### config.mk
export PLATFORM = ihp-sg13g2
export DESIGN_NAME = univ_shift_reg_flat
export DESIGN_NICKNAME = d
export VERILOG_FILES = /design/src/rtl/univ_shift_reg_pkg.sv /design/src/rtl/univ_shift_reg_if.sv /design/src/rtl/univ_shift_reg_core.sv /design/src/rtl/univ_shift_reg.sv /design/src/flat_wrapper.sv
export SDC_FILE = /design/constraint.sdc
export NUM_CORES = 1
export LEC_CHECK = 0
export BUFFER_PORTS_ARGS = -buffer_cell sg13g2_buf_2
export CAP_MARGIN = 5
export CORE_UTILIZATION = 45
export DETAILED_ROUTE_END_ITERATION = 8
export GPL_TIMING_DRIVEN = 0
export PLACE_DENSITY = 0.64
export SYNTH_ARGS = -nofsm -noshare
export SYNTH_HDL_FRONTEND = slang
export SYNTH_SLANG_ARGS = --single-unit
### constraint.sdc
create_clock -name clk -period 2 [get_ports clk]
set_input_delay 0.2 -clock clk [delete_from_list [all_inputs] [get_ports clk]]
set_output_delay 0.2 -clock clk [all_outputs]
set_load 0.005 [all_outputs]
### src/rtl/univ_shift_reg_pkg.sv
// Shared definitions for the universal shift register: opcode encoding,
// FSM state encoding and a small opcode-class helper.
package univ_shift_pkg;

  localparam logic [2:0] OP_HOLD  = 3'd0;
  localparam logic [2:0] OP_SHL   = 3'd1;
  localparam logic [2:0] OP_SHR   = 3'd2;
  localparam logic [2:0] OP_SAR   = 3'd3;
  localparam logic [2:0] OP_ROL   = 3'd4;
  localparam logic [2:0] OP_ROR   = 3'd5;
  localparam logic [2:0] OP_LOAD  = 3'd6;
  localparam logic [2:0] OP_CLEAR = 3'd7;

  typedef enum logic [0:0] {
    ST_IDLE  = 1'b0,
    ST_BURST = 1'b1
  } state_t;

  // True for the shift/rotate opcodes, the only ones a burst can repeat.
  function automatic logic is_shift_op(input logic [2:0] op);
    return (op >= OP_SHL) && (op <= OP_ROR);
  endfunction

endpackage

### src/rtl/univ_shift_reg_if.sv
// Bus bundle for univ_shift_reg.
//   master: drives op, amt, in_bit, load_data, start, burst_len;
//           observes out_bits, ser_out, busy, done.
//   slave : the shift register side (opposite directions).
interface univ_shift_reg_if #(
  parameter int N = 8
);
  localparam int AW = $clog2(N);

  logic [2:0]    op;
  logic [AW-1:0] amt;
  logic          in_bit;
  logic [N-1:0]  load_data;
  logic          start;
  logic [AW:0]   burst_len;
  logic [N-1:0]  out_bits;
  logic          ser_out;
  logic          busy;
  logic          done;

  modport master (
    output op, amt, in_bit, load_data, start, burst_len,
    input  out_bits, ser_out, busy, done
  );

  modport slave (
    input  op, amt, in_bit, load_data, start, burst_len,
    output out_bits, ser_out, busy, done
  );
endinterface

### src/rtl/univ_shift_reg_core.sv
// Combinational shift/rotate datapath.
//   i_op   : opcode (only SHL/SHR/SAR/ROL/ROR alter the data)
//   i_amt  : shift amount
//   i_fill : fill bit for SHL/SHR
//   i_data : current register value
//   o_data : shifted value (i_data for non-shift ops)
//   o_bit  : last bit shifted out
//   o_vld  : o_bit is meaningful (shift op with non-zero amount)
module univ_shift_core
  import univ_shift_pkg::*;
#(
  parameter int N = 8
) (
  input  logic [2:0]            i_op,
  input  logic [$clog2(N)-1:0]  i_amt,
  input  logic                  i_fill,
  input  logic [N-1:0]          i_data,
  output logic [N-1:0]          o_data,
  output logic                  o_bit,
  output logic                  o_vld
);
  localparam int AW = $clog2(N);
  localparam logic [AW:0]  N_W   = (AW+1)'(N);
  localparam logic [N-1:0] ONES  = {N{1'b1}};
  localparam logic [N-1:0] ONE_N = {{(N-1){1'b0}}, 1'b1};

  logic [AW:0]   w_lidx;   // N - amt: left-out bit index and rotate complement
  logic [AW-1:0] w_ridx;   // amt - 1: right-out bit index
  logic [N-1:0]  w_lo_mask;
  logic [N-1:0]  w_hi_mask;

  assign w_lidx    = N_W - {1'b0, i_amt};
  assign w_ridx    = i_amt - AW'(1);
  // Vacated positions: the low amt bits after a left shift, high amt bits after a right shift.
  assign w_lo_mask = ~(ONES << i_amt);
  assign w_hi_mask = ~(ONES >> i_amt);

  // Select the shifted result and the bit that left the register.
  always_comb begin
    o_data = i_data;
    o_bit  = 1'b0;
    case (i_op)
      OP_SHL: begin
        o_data = (i_data << i_amt) | (w_lo_mask & {N{i_fill}});
        o_bit  = |(i_data & (ONE_N << w_lidx));
      end
      OP_SHR: begin
        o_data = (i_data >> i_amt) | (w_hi_mask & {N{i_fill}});
        o_bit  = |(i_data & (ONE_N << w_ridx));
      end
      OP_SAR: begin
        o_data = (i_data >> i_amt) | (w_hi_mask & {N{i_data[N-1]}});
        o_bit  = |(i_data & (ONE_N << w_ridx));
      end
      OP_ROL: begin
        // amt=0 gives a shift by N, which contributes nothing.
        o_data = (i_data << i_amt) | (i_data >> w_lidx);
        o_bit  = |(i_data & (ONE_N << w_lidx));
      end
      OP_ROR: begin
        o_data = (i_data >> i_amt) | (i_data << w_lidx);
        o_bit  = |(i_data & (ONE_N << w_ridx));
      end
      default: begin
        o_data = i_data;
        o_bit  = 1'b0;
      end
    endcase
  end

  assign o_vld = is_shift_op(i_op) && (i_amt != {AW{1'b0}});

endmodule

### src/rtl/univ_shift_reg.sv
// Universal shift register with burst engine.
//   clk   : rising-edge clock
//   rst_n : asynchronous active-low reset
//   bus   : univ_shift_reg_if slave (opcode/amount/fill/load/burst inputs,
//           out_bits/ser_out/busy/done registered outputs)
module univ_shift_reg
  import univ_shift_pkg::*;
#(
  parameter int N = 8
) (
  input  logic            clk,
  input  logic            rst_n,
  univ_shift_reg_if.slave bus
);
  localparam int AW = $clog2(N);
  localparam logic [AW:0] LEN_ONE = (AW+1)'(1);

  state_t        r_state;
  state_t        w_state_nxt;
  logic [AW:0]   r_rem;
  logic [2:0]    r_op;
  logic [AW-1:0] r_amt;
  logic          r_fill;
  logic [N-1:0]  r_out;
  logic          r_ser;
  logic          r_busy;
  logic          r_done;

  logic          w_accept;
  logic [2:0]    w_sel_op;
  logic [AW-1:0] w_sel_amt;
  logic          w_sel_fill;
  logic [N-1:0]  w_core_data;
  logic          w_core_bit;
  logic          w_core_vld;
  logic [N-1:0]  w_out_nxt;
  logic          w_ser_nxt;
  logic          w_busy_nxt;
  logic          w_done_nxt;
  logic [AW:0]   w_rem_nxt;

  // Start only counts for shift/rotate ops while idle.
  assign w_accept = (r_state == ST_IDLE) && bus.start && is_shift_op(bus.op);

  // During a burst the latched op/amt/fill drive the core; live inputs are ignored.
  assign w_sel_op   = (r_state == ST_BURST) ? r_op   : bus.op;
  assign w_sel_amt  = (r_state == ST_BURST) ? r_amt  : bus.amt;
  assign w_sel_fill = (r_state == ST_BURST) ? r_fill : bus.in_bit;

  univ_shift_core #(.N(N)) u_core (
    .i_op   (w_sel_op),
    .i_amt  (w_sel_amt),
    .i_fill (w_sel_fill),
    .i_data (r_out),
    .o_data (w_core_data),
    .o_bit  (w_core_bit),
    .o_vld  (w_core_vld)
  );

  // FSM state register.
  always_ff @(posedge clk or negedge rst_n) begin
    if (!rst_n) begin
      r_state <= ST_IDLE;
    end else begin
      r_state <= w_state_nxt;
    end
  end

  // FSM next-state logic.
  always_comb begin
    w_state_nxt = r_state;
    case (r_state)
      ST_IDLE: begin
        if (w_accept && (bus.burst_len > LEN_ONE)) begin
          w_state_nxt = ST_BURST;
        end else begin
          w_state_nxt = ST_IDLE;
        end
      end
      ST_BURST: begin
        if (r_rem == LEN_ONE) begin
          w_state_nxt = ST_IDLE;
        end else begin
          w_state_nxt = ST_BURST;
        end
      end
      default: w_state_nxt = ST_IDLE;
    endcase
  end

  // Next data, serial bit, status and remaining-count values.
  always_comb begin
    w_out_nxt  = r_out;
    w_ser_nxt  = r_ser;
    w_busy_nxt = 1'b0;
    w_done_nxt = 1'b0;
    w_rem_nxt  = r_rem;
    case (r_state)
      ST_IDLE: begin
        if (w_accept) begin
          if (bus.burst_len == {(AW+1){1'b0}}) begin
            // Zero-length burst: status pulse only, data untouched.
            w_done_nxt = 1'b1;
          end else begin
            w_out_nxt = w_core_data;
            if (w_core_vld) begin
              w_ser_nxt = w_core_bit;
            end else begin
              w_ser_nxt = r_ser;
            end
            if (bus.burst_len == LEN_ONE) begin
              w_done_nxt = 1'b1;
            end else begin
              w_rem_nxt  = bus.burst_len - LEN_ONE;
              w_busy_nxt = 1'b1;
            end
          end
        end else begin
          case (bus.op)
            OP_HOLD:  w_out_nxt = r_out;
            OP_LOAD:  w_out_nxt = bus.load_data;
            OP_CLEAR: w_out_nxt = {N{1'b0}};
            default: begin
              w_out_nxt = w_core_data;
              if (w_core_vld) begin
                w_ser_nxt = w_core_bit;
              end else begin
                w_ser_nxt = r_ser;
              end
            end
          endcase
        end
      end
      ST_BURST: begin
        w_out_nxt = w_core_data;
        if (w_core_vld) begin
          w_ser_nxt = w_core_bit;
        end else begin
          w_ser_nxt = r_ser;
        end
        w_rem_nxt = r_rem - LEN_ONE;
        if (r_rem == LEN_ONE) begin
          w_done_nxt = 1'b1;
        end else begin
          w_busy_nxt = 1'b1;
        end
      end
      default: begin
        w_out_nxt = r_out;
      end
    endcase
  end

  // Datapath, status and burst-parameter registers.
  always_ff @(posedge clk or negedge rst_n) begin
    if (!rst_n) begin
      r_out  <= {N{1'b0}};
      r_ser  <= 1'b0;
      r_busy <= 1'b0;
      r_done <= 1'b0;
      r_rem  <= {(AW+1){1'b0}};
      r_op   <= OP_HOLD;
      r_amt  <= {AW{1'b0}};
      r_fill <= 1'b0;
    end else begin
      r_out  <= w_out_nxt;
      r_ser  <= w_ser_nxt;
      r_busy <= w_busy_nxt;
      r_done <= w_done_nxt;
      r_rem  <= w_rem_nxt;
      if (w_accept) begin
        r_op   <= bus.op;
        r_amt  <= bus.amt;
        r_fill <= bus.in_bit;
      end else begin
        r_op   <= r_op;
        r_amt  <= r_amt;
        r_fill <= r_fill;
      end
    end
  end

  assign bus.out_bits = r_out;
  assign bus.ser_out  = r_ser;
  assign bus.busy     = r_busy;
  assign bus.done     = r_done;

endmodule
### src/flat_wrapper.sv
// flat-port wrapper written by rule: the top's interface ports become plain ports
module univ_shift_reg_flat import univ_shift_pkg::*;
#(
  parameter int N = 8
)
  (clk, rst_n, bus_op, bus_amt, bus_in_bit, bus_load_data, bus_start, bus_burst_len, bus_out_bits, bus_ser_out, bus_busy, bus_done);
  univ_shift_reg_if #(.N(N)) bus_i ();
  input  logic clk;
  input  logic rst_n;
  input wire logic [$bits(bus_i.op)-1:0] bus_op;
  input wire logic [$bits(bus_i.amt)-1:0] bus_amt;
  input wire logic [$bits(bus_i.in_bit)-1:0] bus_in_bit;
  input wire logic [$bits(bus_i.load_data)-1:0] bus_load_data;
  input wire logic [$bits(bus_i.start)-1:0] bus_start;
  input wire logic [$bits(bus_i.burst_len)-1:0] bus_burst_len;
  output wire logic [$bits(bus_i.out_bits)-1:0] bus_out_bits;
  output wire logic [$bits(bus_i.ser_out)-1:0] bus_ser_out;
  output wire logic [$bits(bus_i.busy)-1:0] bus_busy;
  output wire logic [$bits(bus_i.done)-1:0] bus_done;
  assign bus_i.op = bus_op;
  assign bus_i.amt = bus_amt;
  assign bus_i.in_bit = bus_in_bit;
  assign bus_i.load_data = bus_load_data;
  assign bus_i.start = bus_start;
  assign bus_i.burst_len = bus_burst_len;
  assign bus_out_bits = bus_i.out_bits;
  assign bus_ser_out = bus_i.ser_out;
  assign bus_busy = bus_i.busy;
  assign bus_done = bus_i.done;
  univ_shift_reg #(.N(N)) u_core (.clk(clk), .rst_n(rst_n), .bus(bus_i));
endmodule
After elaboration in Yosys (flattened, before gate mapping)
Cells that the tools add are included.

word-level totals
  register bits = 23
  bits of input ports = 22
  output and inout bits = 11
  logic and storage cells = 101

cells by class
  add/subtract/negate cells = 4
  $lt $le $gt $ge = 5
  equality and inequality tests = 15
  shift-type cells = 8
  multiplexer cells = 30
  bitwise gates (word level) = 13
  reduce and logical (&&, ||, !) cells = 17

operators with widths
  operator             number
  $and 8x8->8          5
  $or 8x8->8           5
  $pmux 8 s5           1
  $pmux 8 s3           1
  $mux 8               2
  $not 8->8            2
  $pmux 8 s2           1
  $reduce_or 8->1      2
  $mux 1               14
  $eq 3x3->1 const B   4
  $mux 4               3
  $pmux 1 s2           5
  $eq 4x1->1 const B   2
  $pmux 4 s2           1
  $shl 1x3->8 const A  1
  $shl 1x4->8 const A  1
  $shl 8x3->8          1
  $shl 8x3->8 const A  1
  $shl 8x4->8          1
  $shr 8x3->8          1
  $shr 8x3->8 const A  1
  $shr 8x4->8          1
  $sub 4x1->4 const B  2
  $eq 3x2->1 const B   2
  20 further kinds     32

Logic depth before layout (Yosys ltp)
Gate-level depths: netlist of the first run.

  depth in word-level cells = 10
  depth in mapped cells = 11
  gate-level depth less buffers = 7

Modules after synthesis
From an unflattened synthesis of the first run, not the netlist that was laid out.

unflattened totals
  cells, all modules = 358
  area total of the unflattened synthesis = 4640.7 um2

by module, submodules not included
  module           times used  cells an instance  area each (um2)  sequential area each (um2)
  univ_shift_core  1           234                2421.8           0.0
  univ_shift_reg   1           124                2218.9           1077.8

Worst setup path before layout of the first run
OpenSTA, ideal clock, no wires.

  path kind = reg2reg
  start point = reg u_core.bus.busy (netlist name)
  end point = reg u_core.r_ser, in the netlist u_core.bus.ser_out
  library setup time = 0.124 ns
  data arrival time = 1.264 ns
  data required time = 1.876 ns
  setup slack = 0.611 ns
  stages on the path, launching flop included = 10
  path buffers = 3
  period minus slack after synthesis = 1.389 ns
  path through = dfrbpq_1 > buf_16 > mux2_2 > buf_8 > buf_16 > mux2_2 > mux2_1 > mux2_2 > a221oi_1 > a21oi_1

RTL lines
  element                 line                   text
  end signal: assignment  univ_shift_reg.sv:167  r_ser <= w_ser_nxt;
  end: declaration        univ_shift_reg.sv:25   logic r_ser;

==> reports/results.txt, run 1 <==
Detail Route Antenna Nets - 0
CTS Hold Bufs - 0
Clock transition at path regs - 0.06 ns
CTS tree - done
Post-synth top area share - 20.30%
Post-Layout Cell Count - 466
Layout cell share with drive strength beyond 1 - 23.82%
Post-Syn Area - 5309 µm²
Largest net degree at the start of global routing - 9
#FFs+latches synth - 22
RSZ-0062 raised after global routing - false
Cell taking the most area after synthesis - dfrbpq_1
Final hold violations - 0
PwrDens - 761.3 nW/µm²
Worst IR drop on VDD - 5.665 mV
Crit path time final - 1.888 ns
Die Y - 143.6 µm
Status - finished, final reports clean
Synthesized area per cell - 13.31 µm²
Leakage - 376.4 nW
Dpl cells - 459
Seq/Total Area, Yosys - 20.30%
Vias in the first global route - 3,165
Grt Metal4 use - 0%
R2R cell count - 14
# diodes - 0
Reg2reg setup slack - 0.11 ns
Synth Instances - 399
Metal2 usage - 22.96%
Vias per inst - 6.888
Worst hold stages - 2
Hold WC Path Type - in2reg
Layout area overhead - 11.35%
RD Place Congestion - 0.6208
Worst Path Arrival - 1.98 ns
Drt wl/cell - 29.17 µm
Worst slew margin - 84.92%
Clk sink count - 22
Critical setup path kind - reg2reg
Slowest cell on the critical path - dfrbpq_2
Clk_skew - 0.01133 ns
Crit path top cell by count - buf_2
Clock Latency Late Sink - 0.20 ns
Detailed placement HPWL - 10,850 µm
DR DRC count - 0
Rows - 28
Critical Path RT - 2.09 ns
Max-fanout violation count - 0
N_taps - 0
Critical path origin - u_core.bus.busy
Synth area leaders - dfrbpq_1 (20%), o21ai_1 (7.2%), mux2_1 (6.8%), a21oi_1 (5.8%), mux2_2 (5.3%)
Yosys warns - 1
Initial Utilization - 46.44%
Design Power - 0.004500 W
Nets - 488
Top FF cell, synth - dfrbpq_1
Most common cell in the netlist - o21ai_1
Core Util, Final - 51.71%
Syn Nets - 421
Worst path depth - 14
Die area - 20,630 µm²
Buf/Inv on CP - 7
Cell Area, Placed - 5795 µm²
H-tree levels - 2
Fmax - 529.6 MHz
Metal4 wire length - 1099 µm
CTS Buf Count - 5
Startpoint types - flop
R2r endpoint - u_core.bus.out_bits[5]
Root Driver - buf_4
CORE AREA - 11,430 µm²
Final Max Slew Viols - 0
Initial antenna violation count - 0
Crit path to - u_core.bus.out_bits[5]
Congestion Overflow GR - 0
Crit path largest cell delay - 0.21 ns
DRT Wirelength - 13,590 µm
Setup TNS - 0 ns
Post-route cell area - 5911 µm²
Post-synthesis cell type count - 38
Synth cell count leaders - o21ai_1 (42), a21oi_1 (34), nor2_1 (33)
Maxcap violations - 0
Die Width - 143.6 µm
Metal3 GRT Util - 14.99%
Initial DRC count - 371
WL Metal2 - 6236 µm
CP endpoint kind - flop
GRT Max-Usage Layer - Metal2
# setup viols final - 0
Metal3 wire length - 6133 µm
All-Layer GR Usage - 9.265%
Drt pass-1 iters - 4
Fin crit share - 94.41%
CTS max path bufs - 2
Worst-path maximum fanout - 8
Port bufs - 28
First-pass GRT wire length - 21,300 µm
Delay-heaviest family, CP - buffers and inverters
Critical Path, Cell by Cell - buf_16 > buf_16 > buf_2 > buf_8 > buf_2 > and2_1 > nor2_1 > buf_2 > buf_2 > nor3_1 > o21ai_1 > nand4_1 > nand4_1 > a21o_1
Reg2reg start - u_core.bus.busy
Via count - 3,210
Worst-Margin Slew - 0.3782 ns
IO Count - 33
worst min-delay path by stage:
stage | from | end | slack, ns
2_1_floorplan | u_core.bus.ser_out | u_core.bus.ser_out | 0.27
3_3_place_gp | u_core.bus.ser_out | u_core.bus.ser_out | 0.28
3_5_place_dp | u_core.bus.ser_out | u_core.bus.ser_out | 0.29
4_1_cts | bus_op[1] | u_core.r_op[2] | 0.14
5_1_grt | rst_n | u_core.bus.ser_out | 0.15
6_report | bus_op[1] | u_core.r_op[2] | 0.15
report_power, final:
group / total [W] / switching, W / internal, W
clock network: 0.000229 / 0.000133 / 0.0000961
registers: 0.000970 / 0.0000774 / 0.000893
logic: 0.00330 / 0.00170 / 0.00160
total: 0.00450 / 0.00191 / 0.00259
registers in the layout, indices dropped and copies added (netlist names):
register             count
u_core.bus.out_bits      8
u_core.r_rem             4
u_core.r_fill            1
u_core.r_amt             3
u_core.bus.busy          1
u_core.r_op              3
u_core.bus.ser_out       1
u_core.bus.done          1
per-stage QoR:
| stage | hold WS, ns | worst slack, ns |
|---|---|---|
| floorplan | 0.2747 | 0.6113 |
| global placement | 0.2847 | 0.4298 |
| detailed placement | 0.2910 | -0.1930 |
| CTS | 0.1423 | 0.04331 |
| global route | 0.1485 | 0.008149 |
| finish | 0.1483 | 0.1117 |
area by class of cell:
| cell class | count | area (µm²) |
|---|---|---|
| flip-flops and latches | 22 | 1080 |
| clock buffers | 5 | 72.58 |
| repair buffers | 60 | 502.6 |
| plain buffers | 44 | 696.7 |
| multi-input cells | 320 | 3473 |
| fillers | 702 | 5519 |
| inverters | 13 | 76.20 |
| clock inverters | 2 | 10.89 |
layout by cell type (no fill, tap or decap), drive strengths merged:
master and n:
a21o 10, a21oi 35, a221oi 9, a22oi 25, and2 12, and4 2, buf 109, dfrbpq 22
inv 15, mux2 34, mux4 2, nand2 22, nand2b 19, nand3 21, nand4 3, nor2 35
nor2b 17, nor3 13, nor4 5, o21ai 42, or2 6, or3 4, xnor2 3, xor2 1
logic make-up after synthesis:
| kind of cell | after synthesis | share of synthesized area, % |
|---|---|---|
| xor+xnor | 4 | 1.094 |
| flops | 22 | 20.30 |
| mux | 36 | 13.54 |
| simple gates | 159 | 27.24 |
| buf+inv | 57 | 14.56 |
| compound gates | 121 | 23.26 |
repair_timing:
item / CTS / global route
hold endpoints to repair: 0 / 0
setup buffers: 0 / 0
endpoints found under the setup margin: 9 / 9
resized for setup: 5 / 8
layer usage:
metal / share of wire (%) / vias to the layer above
Metal1: - / 1570
Metal2: 46 / 1458
Metal3: 45 / 172
Metal4: 8.1 / 10
Metal5: 0.92 / -
Power figures use the tool's default switching activity.
==> inputs of run 2 (changes only) <==
--- a/config.mk
+++ b/config.mk
@@ -8,8 +8,9 @@
 export BUFFER_PORTS_ARGS = -buffer_cell sg13g2_buf_2
 export CAP_MARGIN = 5
-export CORE_UTILIZATION = 45
+export CORE_UTILIZATION = 55
+export CTS_CLUSTER_SIZE = 6
 export DETAILED_ROUTE_END_ITERATION = 8
 export GPL_TIMING_DRIVEN = 0
-export PLACE_DENSITY = 0.64
+export PLACE_DENSITY = 0.76
 export SYNTH_ARGS = -nofsm -noshare
 export SYNTH_HDL_FRONTEND = slang
==> constraint.sdc (replaced) <==
create_clock -name clk -period 2 [get_ports clk]
set_input_delay 0.4 -clock clk [delete_from_list [all_inputs] [get_ports clk]]
set_output_delay 0.4 -clock clk [all_outputs]
set_load 0.005 [all_outputs]
==> run 2 against run 1 <==
Against the previous run: sequential share of layout area about the same; sequential cell count did not move; hold slack better by 0.15 ns; combinational power is essentially flat; sequential power about the same; count of clock-buffer cells in the layout unchanged; worst setup slack worse by 0.048 ns; final area about the same; via count increased by 2.6%; non-clock buffer count stayed put; critical path type unchanged; largest cell class unchanged; largest power group unchanged.
==> reports/results.txt, run 2 (synthesis results as in run 1) <==
Status - finished, final reports clean
CORE AREA - 9253 µm²
Rows - 25
Design Power - 0.004506 W
Vias per inst - 7.069
IO Count - 33
Most frequent cells in the layout - buf_2 (53), o21ai_1 (42), nor2_1 (32), a21oi_1 (32), buf_1 (31)
Critical Path RT - 2.08 ns
Detail Route Antenna Nets - 0
Combinational power share - 73.6%
DRT Wirelength - 13,430 µm
Maxcap violations - 0
DR DRC count - 0
Dpl ws - -0.1032 ns
Post-route cell area - 5915 µm²
Port bufs - 28
# diodes - 0
Initial antenna violation count - 0
Initial Utilization - 57.37%
All-Layer GR Usage - 10.28%
CTS Buf Count - 5
Die Width - 133.2 µm
Drt pass-1 iters - 5
Hold WC Path Type - reg2reg
CP endpoint kind - flop
Reg2reg setup slack - 0.06 ns
Layout area overhead - 11.41%
Switching power - 0.001917 W
Largest net degree at the start of global routing - 9
Final Max Slew Viols - 0
Drt wl/cell - 28.81 µm
Layout cell share with drive strength beyond 1 - 23.61%
Final hold violations - 0
Startpoint types - flop
Cell Area, Placed - 5795 µm²
RD Place Congestion - 0.5180
Initial DRC count - 297
CTS max path bufs - 2
P_int - 0.002589 W
# setup viols final - 0
Clock power frac - 5.0%
Crit path time final - 1.936 ns
Clock transition at path regs - 0.06 ns
Congestion Overflow GR - 0
N_taps - 0
Root Driver - buf_4
PwrDens - 761.9 nW/µm²
Max-fanout violation count - 0
Setup ws final - 0.06391 ns
Detailed placement HPWL - 10,550 µm
Clk sink count - 22
Switching share of power - 42.54%
CTS Hold Bufs - 0
Critical setup path kind - reg2reg
RSZ-0062 raised after global routing - false
Leakage - 243.6 nW
Worst-path maximum fanout - 8
Clock Latency Late Sink - 0.20 ns
Number of flip-flops in the largest register - 8
Worst-Margin Slew - 0.3940 ns
H-tree levels - 2
First-pass GRT wire length - 20,770 µm
Clk_skew - 0.01062 ns
Worst slew margin - 84.29%
Worst IR drop on VDD - 6.859 mV
Fmax - 516.5 MHz
Worst Path Arrival - 2.01 ns
Dpl cells - 459
Post-Layout Cell Count - 466
Fin crit share - 96.80%
Via count - 3,294
Core Util, Final - 63.92%
Sequential power share - 21.5%
Die Y - 133.2 µm
Die area - 17,750 µm²
Nets - 488
Vias in the first global route - 3,183
CTS tree - done
Commonest non-fill, non-tap cell in the layout - buf_2
==> run 2: changes by cell type in the layout (fill, tap and decap cells not counted) <==
cell,before,now
buf_2,54,53
dfrbpq_1,21,22
dfrbpq_2,1,0
buf_4,13,14
==> run 2: final cells by class <==
cell class | count | area [µm²]
multi-input combinational | 320 | 3473
fill | 517 | 3339
sequential | 22 | 1078
buffer | 44 | 696.7
timing repair buffer | 60 | 508.0
inverter | 13 | 76.20
clock buffer | 5 | 72.58
clock inverter | 2 | 10.89
==> run 2: timing repair <==
| item | CTS | global route |
|---|---|---|
| pin swaps | 0 | 2 |
| gates resized for setup | 4 | 9 |
| hold endpoints to repair | 0 | 0 |
| endpoints found under the setup margin | 9 | 10 |
| setup buffers | 0 | 0 |
==> run 2: critical path: stages (launching register included) <==
cell and delay, ns:
dfrbpq_1 0.22, buf_16 0.10, buf_16 0.07, buf_4 0.10, buf_8 0.09, mux2_1 0.15, buf_4 0.11, buf_1 0.18
buf_2 0.14, buf_2 0.13, o21ai_1 0.09, a221oi_1 0.25, o21ai_1 0.13, nand3_1 0.05
==> run 2: through the flow <==
stage,hold WS (ns),TNS [ns]
floorplan,0.2747,0
global placement,0.2832,0
detailed placement,0.2794,-0.6117
CTS,0.2998,0
global route,0.3211,0
finish,0.2954,0
==> run 2: final timing paths <==
path                                    start                     end  cells after the start
max                           u_core.bus.busy  u_core.bus.out_bits[6]                     13
min                        u_core.bus.ser_out      u_core.bus.ser_out                      2
max reg2reg                   u_core.bus.busy  u_core.bus.out_bits[6]                     13
min reg2reg                u_core.bus.ser_out      u_core.bus.ser_out                      2
max in group asynchronous               rst_n         u_core.r_amt[1]                      4
min in group asynchronous               rst_n         u_core.r_amt[0]                      1
==> run 2: power by group through the flow <==
stage          combinational, W  clock [W]  sequential [W]
6_report                0.00331   0.000224        0.000967
5_1_grt                 0.00353   0.000243        0.000983
4_1_cts                 0.00320   0.000227        0.000967
3_5_place_dp            0.00316          0        0.000976
3_3_place_gp            0.00303          0        0.000973
2_1_floorplan           0.00241          0        0.000965
==> run 2: layer usage <==
layer   share of wire, %  vias up  wire, µm  global-route usage (%)
Metal1                 -     1565         -                       -
Metal2                44     1485      5888                   25.11
Metal3                45      232      6108                   16.70
Metal4                10       12      1364                  0.3178
Metal5              0.48        -        65                       0
==> inputs of run 3 (changes only) <==
CORE_MARGIN = 25   (was unset)
GPL_TIMING_DRIVEN = unset   (was 0)
==> run 3 against run 2 <==
Against the previous run: cell count shrank 6.2%; first-iteration DRC count shrank 21%; non-clock buffer count shrank 29; final area shrank 10%; critical path type unchanged; largest power group unchanged; global-route usage shrank 2.8 points.
==> reports/results.txt, run 3 (synthesis results as in run 1) <==
Status - finished, final reports clean
Drt wl/cell - 27.48 µm
Max-fanout violation count - 0
# resized after CTS - 0
CTS tree - done
Worst hold stages - 2
Fin crit share - 86.60%
DRT Wirelength - 12,010 µm
Layout area overhead - -0.1366%
Metal3 wire length - 5401 µm
Largest net degree at the start of global routing - 9
Hold slack - 0.2956 ns
Initial Utilization - 57.66%
Core Util, Final - 57.58%
R2R cell count - 8
Die Width - 148.2 µm
CTS Buf Count - 5
Clk sink count - 22
RD Place Congestion - 0.5974
Crit path time final - 1.732 ns
Fmax - 577.4 MHz
Port bufs - 32
WL Metal2 - 5952 µm
N_taps - 0
Design Power - 0.003914 W
Root Driver - buf_4
Via count - 3,021
P_int - 0.002188 W
Startpoint types - flop
IO Count - 33
Switching power - 0.001726 W
Clock transition at path regs - 0.05 ns
Drt pass-1 iters - 4
Clk_skew - 0.006529 ns
Vias in the first global route - 3,017
Congestion Overflow GR - 0
RSZ-0062 raised after global routing - false
# setup viols final - 0
Vias per inst - 6.913
Final hold violations - 0
Clock Latency Late Sink - 0.19 ns
Critical Path RT - 2.08 ns
CTS max path bufs - 2
Nets - 459
Setup TNS - 0 ns
Worst Path Arrival - 1.82 ns
Critical setup path kind - reg2reg
H-tree levels - 2
Number of flip-flops in the largest register - 8
Die Y - 148.2 µm
Initial antenna violation count - 0
Leakage - 269.7 nW
Worst slew margin - 85.05%
Switching share of power - 44.10%
DR DRC count - 0
# diodes - 0
Hold WC Path Type - reg2reg
Worst-Margin Slew - 0.3749 ns
Worst IR drop on VDD - 4.867 mV
First-pass GRT wire length - 19,120 µm
Initial DRC count - 234
Final Max Slew Viols - 0
Layout cell share with drive strength beyond 1 - 15.56%
CORE AREA - 9208 µm²
Sequential power share - 27.1%
Rows - 25
Metal4 wire length - 638 µm
Die area - 21,980 µm²
Most frequent cells in the layout - o21ai_1 (42), buf_1 (41), a21oi_1 (34), buf_2 (34), nor2_1 (33)
Detailed placement HPWL - 9695 µm
Combinational power share - 67.7%
Maxcap violations - 0
All-Layer GR Usage - 7.508%
Clock power frac - 5.2%
CTS Hold Bufs - 0
PwrDens - 738.3 nW/µm²
Worst-path maximum fanout - 7
Detail Route Antenna Nets - 0
Post-CTS setup buffers - 0
CP endpoint kind - flop
Commonest non-fill, non-tap cell in the layout - o21ai_1
-- run 3: cell count changes in the layout (fill, tap and decap cells not counted), sizes merged --
cell  change
buf      -29
-- run 3: worst paths after layout --
path                                    start                      to  slack, ns
max                           u_core.bus.busy  u_core.bus.out_bits[5]       0.27
min in group asynchronous               rst_n         u_core.r_rem[0]       0.44
max in group asynchronous               rst_n  u_core.bus.out_bits[1]       1.12
max reg2reg                   u_core.bus.busy  u_core.bus.out_bits[5]       0.27
min                        u_core.bus.ser_out      u_core.bus.ser_out       0.30
min reg2reg                u_core.bus.ser_out      u_core.bus.ser_out       0.30
-- run 3: layout make-up --
type | instances | area (µm²)
Clock buffer | 5 | 72.58
Clock inverter | 2 | 10.89
Fill cell | 530 | 3906
Inverter | 13 | 76.20
Multi-Input combinational cell | 320 | 3458
Sequential cell | 22 | 1078
Timing Repair Buffer | 75 | 606.0
-- run 3: layer usage --
metal | up-vias | track usage, % | part of all wire, %
Metal5 | - | 0 | 0.13
Metal4 | 2 | 0.2526 | 5.3
Metal3 | 105 | 11.81 | 45
Metal2 | 1403 | 18.80 | 50
Metal1 | 1511 | - | -
-- run 3: per-stage QoR --
stage	cell area, µm²	instances	setup WS, ns
final	5302	437	0.2680
after global routing	5302	437	0.1273
after CTS	5302	437	0.2932
after detailed placement	5218	430	0.2139
after global placement	5218	430	0.2233
after floorplan	5309	399	0.5545
-- run 3: worst max-delay path: stages, from the launching register on --
cell,delay [ns]
dfrbpq_1,0.26
buf_1,0.19
buf_1,0.17
mux2_1,0.23
a21oi_1,0.33
nor2b_1,0.09
a21oi_1,0.08
nand4_1,0.13
a21o_1,0.15
-- run 3: power by group through the flow --
| stage | logic (W) | clock network [W] | registers, W |
|---|---|---|---|
| final | 0.00265 | 0.000202 | 0.00106 |
| after global routing | 0.00289 | 0.000224 | 0.00108 |
| after CTS | 0.00259 | 0.000206 | 0.00106 |
| after detailed placement | 0.00258 | 0 | 0.00106 |
| after global placement | 0.00256 | 0 | 0.00106 |
| after floorplan | 0.00241 | 0 | 0.000965 |
